===== src/rtl/pipe_stage_skid.sv =====
// Pipeline-stage register with valid/ready handshake and a 2-entry skid buffer.
// CTRL is squashed on bubbles/flush; DATA optionally cleared; saturating stall/flush counters.
module pipe_stage_skid #(
  parameter int unsigned CTRL_W     = 8,
  parameter int unsigned DATA_W     = 96,
  parameter int unsigned CLEAR_DATA = 0,
  parameter int unsigned CNT_W      = 16
) (
  input  logic              clk,
  input  logic              reset,
  input  logic              flush,
  input  logic              in_valid,
  output logic              in_ready,
  input  logic [CTRL_W-1:0] in_ctrl,
  input  logic [DATA_W-1:0] in_data,
  output logic              out_valid,
  input  logic              out_ready,
  output logic [CTRL_W-1:0] out_ctrl,
  output logic [DATA_W-1:0] out_data,
  output logic [1:0]        occupancy,
  output logic [CNT_W-1:0]  stall_cnt,
  output logic [CNT_W-1:0]  flush_cnt
);

  typedef enum logic [1:0] {
    EMPTY = 2'd0,
    ONE   = 2'd1,
    FULL  = 2'd2
  } state_t;

  state_t            state;
  logic [CTRL_W-1:0] main_ctrl;
  logic [CTRL_W-1:0] skid_ctrl;
  logic [DATA_W-1:0] main_data;
  logic [DATA_W-1:0] skid_data;
  logic              in_fire;
  logic              out_fire;

  // Handshake flags decode straight from the state register, so in_ready has no input path.
  assign in_ready  = (state != FULL);
  assign out_valid = (state != EMPTY);
  assign in_fire   = in_valid & in_ready;
  assign out_fire  = out_valid & out_ready;
  assign out_ctrl  = out_valid ? main_ctrl : '0;
  assign out_data  = main_data;

  always_comb begin
    occupancy = 2'd0;
    case (state)
      ONE:     occupancy = 2'd1;
      FULL:    occupancy = 2'd2;
      default: occupancy = 2'd0;
    endcase
  end

  always_ff @(posedge clk or negedge reset) begin
    if (!reset) begin
      state     <= EMPTY;
      main_ctrl <= '0;
      skid_ctrl <= '0;
      main_data <= '0;
      skid_data <= '0;
    end else if (flush) begin
      state     <= EMPTY;
      main_ctrl <= '0;
      skid_ctrl <= '0;
      if (CLEAR_DATA != 0) begin
        main_data <= '0;
        skid_data <= '0;
      end
    end else begin
      case (state)
        EMPTY: begin
          if (in_fire) begin
            main_ctrl <= in_ctrl;
            main_data <= in_data;
            state     <= ONE;
          end
        end
        ONE: begin
          if (in_fire && out_fire) begin
            main_ctrl <= in_ctrl;
            main_data <= in_data;
          end else if (in_fire) begin
            skid_ctrl <= in_ctrl;
            skid_data <= in_data;
            state     <= FULL;
          end else if (out_fire) begin
            state <= EMPTY;
          end
        end
        FULL: begin
          if (out_fire) begin
            main_ctrl <= skid_ctrl;
            main_data <= skid_data;
            state     <= ONE;
          end
        end
        default: state <= EMPTY;
      endcase
    end
  end

  always_ff @(posedge clk or negedge reset) begin
    if (!reset) begin
      stall_cnt <= '0;
      flush_cnt <= '0;
    end else begin
      if (out_valid && !out_ready && !flush && (stall_cnt != '1)) begin
        stall_cnt <= stall_cnt + CNT_W'(1);
      end
      if (flush && (state != EMPTY) && (flush_cnt != '1)) begin
        flush_cnt <= flush_cnt + CNT_W'(1);
      end
    end
  end

endmodule

===== config.mk =====
export PLATFORM = asap7
export DESIGN_NAME = pipe_stage_skid
export DESIGN_NICKNAME = d
export VERILOG_FILES = /design/src/rtl/pipe_stage_skid.sv
export SDC_FILE = /design/constraint.sdc
export NUM_CORES = 1
export LEC_CHECK = 0
export BUFFER_PORTS_ARGS = -buffer_cell BUFx2_ASAP7_75t_R
export CAP_MARGIN = 20
export CORE_MARGIN = 2.5
export CORE_UTILIZATION = 25
export CORNER = TC
export CTS_CLUSTER_SIZE = 30
export DETAILED_ROUTE_END_ITERATION = 8
export SLEW_MARGIN = 15
export SYNTH_ARGS = -nofsm -noshare
export SYNTH_HDL_FRONTEND = slang
export SYNTH_SLANG_ARGS = --single-unit

===== constraint.sdc =====
# times in ps, capacitances in fF
create_clock -name clk -period 280 [get_ports clk]
set_input_delay 42 -clock clk [delete_from_list [all_inputs] [get_ports clk]]
set_output_delay 42 -clock clk [all_outputs]
set_load 2 [all_outputs]

Word level (Yosys, flattened, before mapping)
Index checks and enable logic that the tools add are counted.
- multiply operators: 0
- reductions and logical operators: 19
- $add $sub $neg: 2
- magnitude comparators: 0
- mux-type cells: 21
- divide/modulo/power cells: 0
- bitwise logic cells: 4
- eq/ne operators: 14
- shift-type cells: 0
- operators with widths (cell ; count):
    96-bit two-way mux ; 3
    96-bit one-hot mux with 3 select lines ; 1
    8-bit two-way mux ; 8
    16-bit by 1-bit adder with 16-bit output (second input constant) ; 2
    16-bit != test (second input constant) ; 2
    8-bit one-hot mux with 3 select lines ; 1
    2-bit two-way mux ; 6
    3-bit != test (second input constant) ; 4
    4-bit AND reduction ; 3
    2-bit != test (second input constant) ; 5
    1-bit logical AND ; 6
    2-bit one-hot mux with 3 select lines ; 1
    2-bit nonzero test ; 3
    5-bit AND reduction ; 1
    4-bit != test (second input constant) ; 1
    2-bit one-hot mux with 2 select lines ; 1
    4-bit nonzero test ; 1
    3-bit AND reduction ; 1
    3-bit nonzero test ; 1
    1-bit bitwise AND ; 2
    2-bit by 1-bit equality test with 1-bit output (second input constant) ; 1
    2-bit equality test (second input constant) ; 1
    1-bit zero test ; 2
    2-bit zero test ; 1
    1-bit NOT ; 2
- flip-flop bits (word level): 242
- bits in writable memories: 0
- memory bits (read-only): 0
- input port bits: 109
- latch bits: 0
- memories kept: 0
- logic and storage cells: 67
- output and inout port bits: 140

Depth between registers and ports, before layout
Gate-level depths: netlist (run 1).
- depth in word-level cells: 7
- depth in mapped cells: 8
- mapped depth without buffers: 6

Worst setup path before layout (run 1)
No wires, ideal clock.
- path type: register -> register
- from: register stall_cnt[1]
- to: register stall_cnt[13]
- arrival: 279.5 ps
- path slack: -26.5 ps
- cell stages (with the launch flop): 6
- period minus slack after synthesis: 306.5 ps
- data required time: 253.0 ps
- buffers on the path: 0
- cell sequence: DFFASRHQNx1 > OR5x1 > OR4x1 > OR4x2 > OR4x1 > XNOR2x1
- word-level cells in the longest chain between the ends: 2
- elaborated cells between the ends (all ways): 3
- classes of those cells: 1 x add/sub; 1 x eq/ne; 1 x reduce/logical
- RTL lines (what ; line ; text):
    start: declaration ; 21 ; output logic [CNT_W-1:0] stall_cnt,
    start signal: assignment ; 110 ; stall_cnt <= stall_cnt + CNT_W'(1);
    branches (longest 2 deep; another with 16-bit by 1-bit adder with 16-bit output) ; n/a ;
Several ways; the timed one is not identified.
A chain may end at the register's enable or synchronous reset.

Final worst setup path (run 1)
- from: register state[0]
- to: output port out_ctrl[7]
- word-level cells in the longest chain between the ends: 2
- RTL lines (what ; line ; text):
    start: declaration ; 31 ; state_t state;
    start signal: assignment ; 58 ; state <= EMPTY;
    start signal: assignment ; 64 ; state <= EMPTY;
    start signal: assignment ; 77 ; state <= ONE;
    2-bit nonzero test ; 41 ; assign out_valid = (state != EMPTY);
    8-bit two-way mux ; 44 ; assign out_ctrl = out_valid ? main_ctrl : '0;
    end: declaration ; 18 ; output logic [CTRL_W-1:0] out_ctrl,
Every way passes these cells.

==> impl_metrics.tcl, run 1 <==
set metrics [dict create \
    outcome "finished with violations" \
    violations "negative setup slack" \
    grt_overflow 0 \
    netlist_area_um2 169 \
    synth_async_sr_flop_share 1.00 \
    synth.distinct_cells 28 \
    cts-buffers-inserted 16 \
    path_clk_slew_ps 19 \
    power_density_nw_per_um2 12700 \
    finalInstanceArea_um2 249 \
    ys_dominant_reg_cell "DFFASRHQNx1" \
    switching_power_mw 0.991 \
    ys_top_cells_by_area "DFFASRHQNx1 (54%), AOI21x1 (7.0%), OA211x2 (6.7%)" \
    ys_seq_area_frac 0.544 \
    crit_path_frequent_cell "AND2x4" \
    worstSetupStartpointType "register" \
    max_freq_mhz 3240 \
    post_drt_wl_per_cell_um 2.32 \
    fp.dieH_um 31.0 \
    skew_ps 11.0 \
    layout_common_cells "BUFx2 (447), DFFASRHQNx1 (242), TIEHIx1 (242), INVx1 (148), AO21x1 (109)" \
    setup_slack_ps -28.9 \
    yosys.area.top_type_share 0.544 \
    dieArea_um2 959 \
    grt_max_degree 48 \
    gp_congestion 0.535 \
    yosys.area.top_type "DFFASRHQNx1" \
    slew_violations 0 \
    dp_slack_ps -21.6 \
    clockBufferDepth 3 \
    maxSlewHeadroom 0.311 \
    vias_per_cell 6.28 \
    seq_power_share 0.439 \
    first_pass_iters 4 \
    post_dp_cell_area_um2 211 \
    first_iter_violations 273 \
    crit_type "register to primary output" \
    cpMaxStageDelayCell "DFFASRHQNx1" \
    r2r_start "state[0]" \
    h-tree-depth 1 \
    mostFrequentLayoutCell "BUFx2" \
    fin_crit_ps 309 \
    antenna_cells 0 \
    cp_data_required_time_ps 238 \
    maxCapViolCount 0 \
    fin_crit_sh 1.10 \
    fillCellCount 3024 \
    synthToLayoutAreaGrowth_pct 47.8 \
    clock_sinks 242 \
    critPathMaxFanout 7 \
    start_util 0.254 \
    core_area_um2 665 \
    die_w_um 31.0 \
    grt_use_total 0.0599 \
    end_kind "primary output" \
    worstHoldStart "in_ctrl[4]" \
    crit_chain "BUFx3 > AND2x4 > INVx4 > BUFx12f > AND2x4 > BUFx6f" \
    grt_pass1_wl_mm 7.41 \
    synth_cells 1104 \
    cts_root_buffer "BUFx8" \
    grt_pass1_vias 12700 \
    p_clk_frac 0.262 \
    switching_share 0.314 \
    critPathLaunch "state[0]" \
    setup_violations 184 \
    worstSkewPairLatency_ps 89 \
    nets 2039 \
    fin_tns_setup_ps -3233 \
    rrSetupSlack_ps -27 \
    avgSynthCellArea_um2 0.153 \
    finalHoldViolations 0 \
    rsz0062_at_grt "true" \
    worst_path_dominant_cell_family "buffers and inverters" \
    port_buffers 248 \
    tightest_slew_ps 220 \
    ant_nets 0 \
    p_leak_nw 206 \
    dp_hpwl_mm 3.48 \
    yosysWarnings 1 \
    slowest_delay_ps 62 \
    hp-class "input pin to register" \
    vias 13700 \
    cp_num_buf_inv 4 \
    rows 95 \
    cellInternalPower_mw 2.17 \
    synth_seq_cells 242 \
    ios 249 \
    wl_mm 5.06 \
    arrival_ps 267 \
    vdd_drop_max_mv 4.11 \
    p_comb_frac 0.299 \
    drcViolationCount 0 \
    drive_gt1_frac 0.423 \
    tritoncts "done" \
]
-- worst min-delay path, cell delays in order --
cell and delay, ps:
BUFx2 16, BUFx2 19, BUFx2 17, AO32x1 18
-- area by class of cell --
type	instances	area [um^2]	area share
Clock buffer	22	5.85	0.0235
Clock inverter	5	0.467	0.00187
Inverter	152	6.79	0.0273
Multi-Input combinational cell	636	65.7	0.263
Sequential cell	242	91.7	0.368
Tap cell	238	6.94	0.0278
Tie cell	242	10.6	0.0425
Timing Repair Buffer	640	61.3	0.246
-- kinds of logic after synthesis --
kind of cell              Yosys count  synth area share
and+or+nand+nor                   286             0.153
AOI/OAI and AO/OA                 331             0.213
buffers and inverters             225            0.0718
DFF                               242             0.544
xor gates and xnor gates           19            0.0182
other                               1          0.000259
-- layer usage --
layer / up-vias / track usage / wire [um]
M7: - / 0 / 0
M6: 0 / 0 / 0
M5: 0 / 0.0165 / 223
M4: 166 / 0.0226 / 521
M3: 791 / 0.122 / 2450
M2: 7679 / 0.131 / 1870
M1: 5031 / - / -
-- power by group through the flow --
stage	Sequential (mW)	Clock [mW]	Combinational, mW
2_1_floorplan	1.40	0	0.535
3_3_place_gp	1.40	0	0.832
3_5_place_dp	1.41	0	0.839
4_1_cts	1.39	0.843	0.934
5_1_grt	1.40	0.874	1.00
6_report	1.39	0.828	0.944
-- cell usage after synthesis, types with 3 or more instances --
cell type and number:
AND2x2 19, AO21x1 109, AO32x1 8, AOI211x1 8, AOI21x1 101, BUFx2 63, BUFx3 10, DFFASRHQNx1 242
INVx1 152, NAND2x1 107, NOR2x1 105, NOR3x1 3, OA211x2 97, OA21x2 3, OAI21x1 4, OR2x2 5
OR3x1 22, OR4x1 12, OR5x1 5, XNOR2x2 17
-- timing repair --
item | in CTS | in global routing
pin swaps | 18 | 11
setup endpoints to repair | 214 | 216
gates cloned | 20 | 15
setup buffers | 20 | 26
gates resized for setup | 128 | 75
hold buffers | 211 | 0
endpoints found under the hold margin | 248 | 0
-- final timing paths --
kind / endpoint / cells past startpoint
max in group asynchronous: skid_data[8] / 4
min in group asynchronous: skid_data[58] / 4
setup reg to reg: out_data[70] / 8
hold reg to reg: out_data[52] / 1
setup / recovery: out_ctrl[7] / 6
hold / removal: skid_ctrl[4] / 4
-- through the flow --
step / hold WS (ps) / std cells / util / power, mW
floorplan: 20.8 / 1345 / - / 1.93
global placement: 56.1 / 1866 / 0.317 / 2.23
detailed placement: 56.3 / 1866 / 0.317 / 2.25
CTS: 1.08 / 2143 / 0.364 / 3.16
global route: 4.39 / 2177 / 0.375 / 3.27
finish: 7.51 / 2177 / 0.375 / 3.16
-- registers in the layout, indices dropped and copies added, names as in the netlist --
signal     count
main_ctrl      8
skid_data     96
stall_cnt     16
state          2
flush_cnt     16
out_data      96
skid_ctrl      8
No activity file was read; power rests on OpenSTA's default activity.
==> run 2: changes to the inputs <==
==> constraint.sdc (replaced) <==
# times in ps, capacitances in fF
create_clock -name clk -period 280 [get_ports clk]
set_input_delay 28 -clock clk [delete_from_list [all_inputs] [get_ports clk]]
set_output_delay 28 -clock clk [all_outputs]
set_load 2 [all_outputs]
==> impl_metrics.tcl, run 2 (synthesis results as in run 1) <==
set metrics [dict create \
    maxSlewHeadroom 0.280 \
    setup_violations 215 \
    r2r_cells 7 \
    slew_violations 0 \
    ant_nets 0 \
    first_iter_violations 249 \
    synthToLayoutAreaGrowth_pct 53.9 \
    fp.dieH_um 31.0 \
    gr-usage-m2 0.133 \
    grt_pass1_vias 13400 \
    ios 249 \
    mostFrequentLayoutCell "BUFx2" \
    rows 95 \
    arrival_ps 381 \
    p_leak_nw 221 \
    hold_ws_ps 7.82 \
    outcome "finished with violations" \
    vias 14300 \
    gp_congestion 0.545 \
    rrSetupSlack_ps -30 \
    fin_crit_sh 1.11 \
    hp-class "input pin to register" \
    grt_use_total 0.0623 \
    post_drt_wl_per_cell_um 2.29 \
    rsz0062_at_grt "true" \
    core_area_um2 665 \
    cp_data_required_time_ps 351 \
    power_density_nw_per_um2 12400 \
    fin_crit_ps 310 \
    vias_per_cell 6.27 \
    violations "negative setup slack" \
    setup_slack_ps -30.3 \
    drive_gt1_frac 0.455 \
    instances_no_fill 2286 \
    holdPathStages 4 \
    crit_path_end "flush_cnt[14]" \
    end_kind "register" \
    grt_pass1_wl_mm 7.69 \
    maxCapViolCount 0 \
    use_m4 0.0227 \
    tightest_slew_ps 230 \
    cts-buffers-inserted 16 \
    critPathMaxFanout 4 \
    critPathLaunch "state[0]" \
    drcViolationCount 0 \
    path_clk_slew_ps 16 \
    top_usage_layer "M2" \
    wl_mm 5.25 \
    max_freq_mhz 3220 \
    dp_hpwl_mm 3.46 \
    grt_overflow 0 \
    port_buffers 248 \
    grt_max_degree 45 \
    finalHoldViolations 0 \
    reg2reg_to "flush_cnt[14]" \
    first_pass_iters 4 \
    worstSkewPairLatency_ps 89 \
    crit_type "register to register" \
    nets 2147 \
    dieArea_um2 959 \
    layout_common_cells "BUFx2 (555), DFFASRHQNx1 (242), TIEHIx1 (242), INVx1 (148), AO21x1 (109)" \
    r2r_start "state[0]" \
    clock_sinks 242 \
    vdd_drop_max_mv 6.61 \
    clockBufferDepth 3 \
    die_w_um 31.0 \
    start_util 0.254 \
    use_m3 0.130 \
    h-tree-depth 1 \
    cts_root_buffer "BUFx8" \
    skew_ps 8.88 \
    worstSetupStartpointType "register" \
    fillCellCount 2951 \
    fin_tns_setup_ps -2719 \
    tritoncts "done" \
    dp_cells 1858 \
    antenna_cells 0 \
]
[run 2: per-layer routing]
layer,routed length (um),share of wire
M3,2610,0.50
M7,0,0
M5,259,0.049
M6,0,0
M4,552,0.11
M2,1830,0.35
[run 2: stage by stage]
stage | area [um^2] | setup slack, ps | power [mW] | utilization
after floorplan | 180 | -26.5 | 1.93 | -
after global placement | 210 | -17.6 | 2.23 | 0.316
after detailed placement | 210 | -22.7 | 2.24 | 0.316
after CTS | 254 | -39.0 | 3.22 | 0.382
after global routing | 260 | -43.3 | 3.32 | 0.390
final | 260 | -30.3 | 3.21 | 0.390
[run 2: where the power goes]
part	switching (mW)	leakage, nW	internal, mW	total (mW)
Clock	0.389	9.87	0.456	0.844
Combinational	0.454	168	0.522	0.975
Sequential	0.167	43.5	1.22	1.39
[run 2: timing repair]
action / in CTS / in global routing
setup buffers: 24 / 20
pin swaps: 20 / 25
gates resized for setup: 174 / 59
hold endpoints to repair: 266 / 0
setup endpoints to repair: 213 / 237
cloned: 34 / 12
hold buffers: 317 / 0
[run 2: layout make-up]
class | count | area (um^2) | area share
Clock buffer | 22 | 5.95 | 0.0229
Clock inverter | 6 | 0.554 | 0.00213
Inverter | 152 | 6.79 | 0.0262
Multi-Input combinational cell | 636 | 66.0 | 0.254
Sequential cell | 242 | 91.7 | 0.353
Tap cell | 238 | 6.94 | 0.0267
Tie cell | 242 | 10.6 | 0.0408
Timing Repair Buffer | 748 | 71.0 | 0.273
[run 2: worst min path at each step]
stage,to,startpoint,slack [ps]
floorplan,flush_cnt[0],reset,7
global placement,skid_data[56],reset,42
detailed placement,skid_data[56],reset,40
CTS,state[0],in_valid,0.3
global route,state[0],in_valid,1
finish,state[0],in_valid,8
[run 2: critical path, stage by stage, from the launching register on]
cell and delay [ps]:
DFFASRHQNx1 70, BUFx3 29, AND2x4 22, BUFx6f 18, OR4x1 46, OR2x2 30, OR5x1 47, XNOR2x2 30
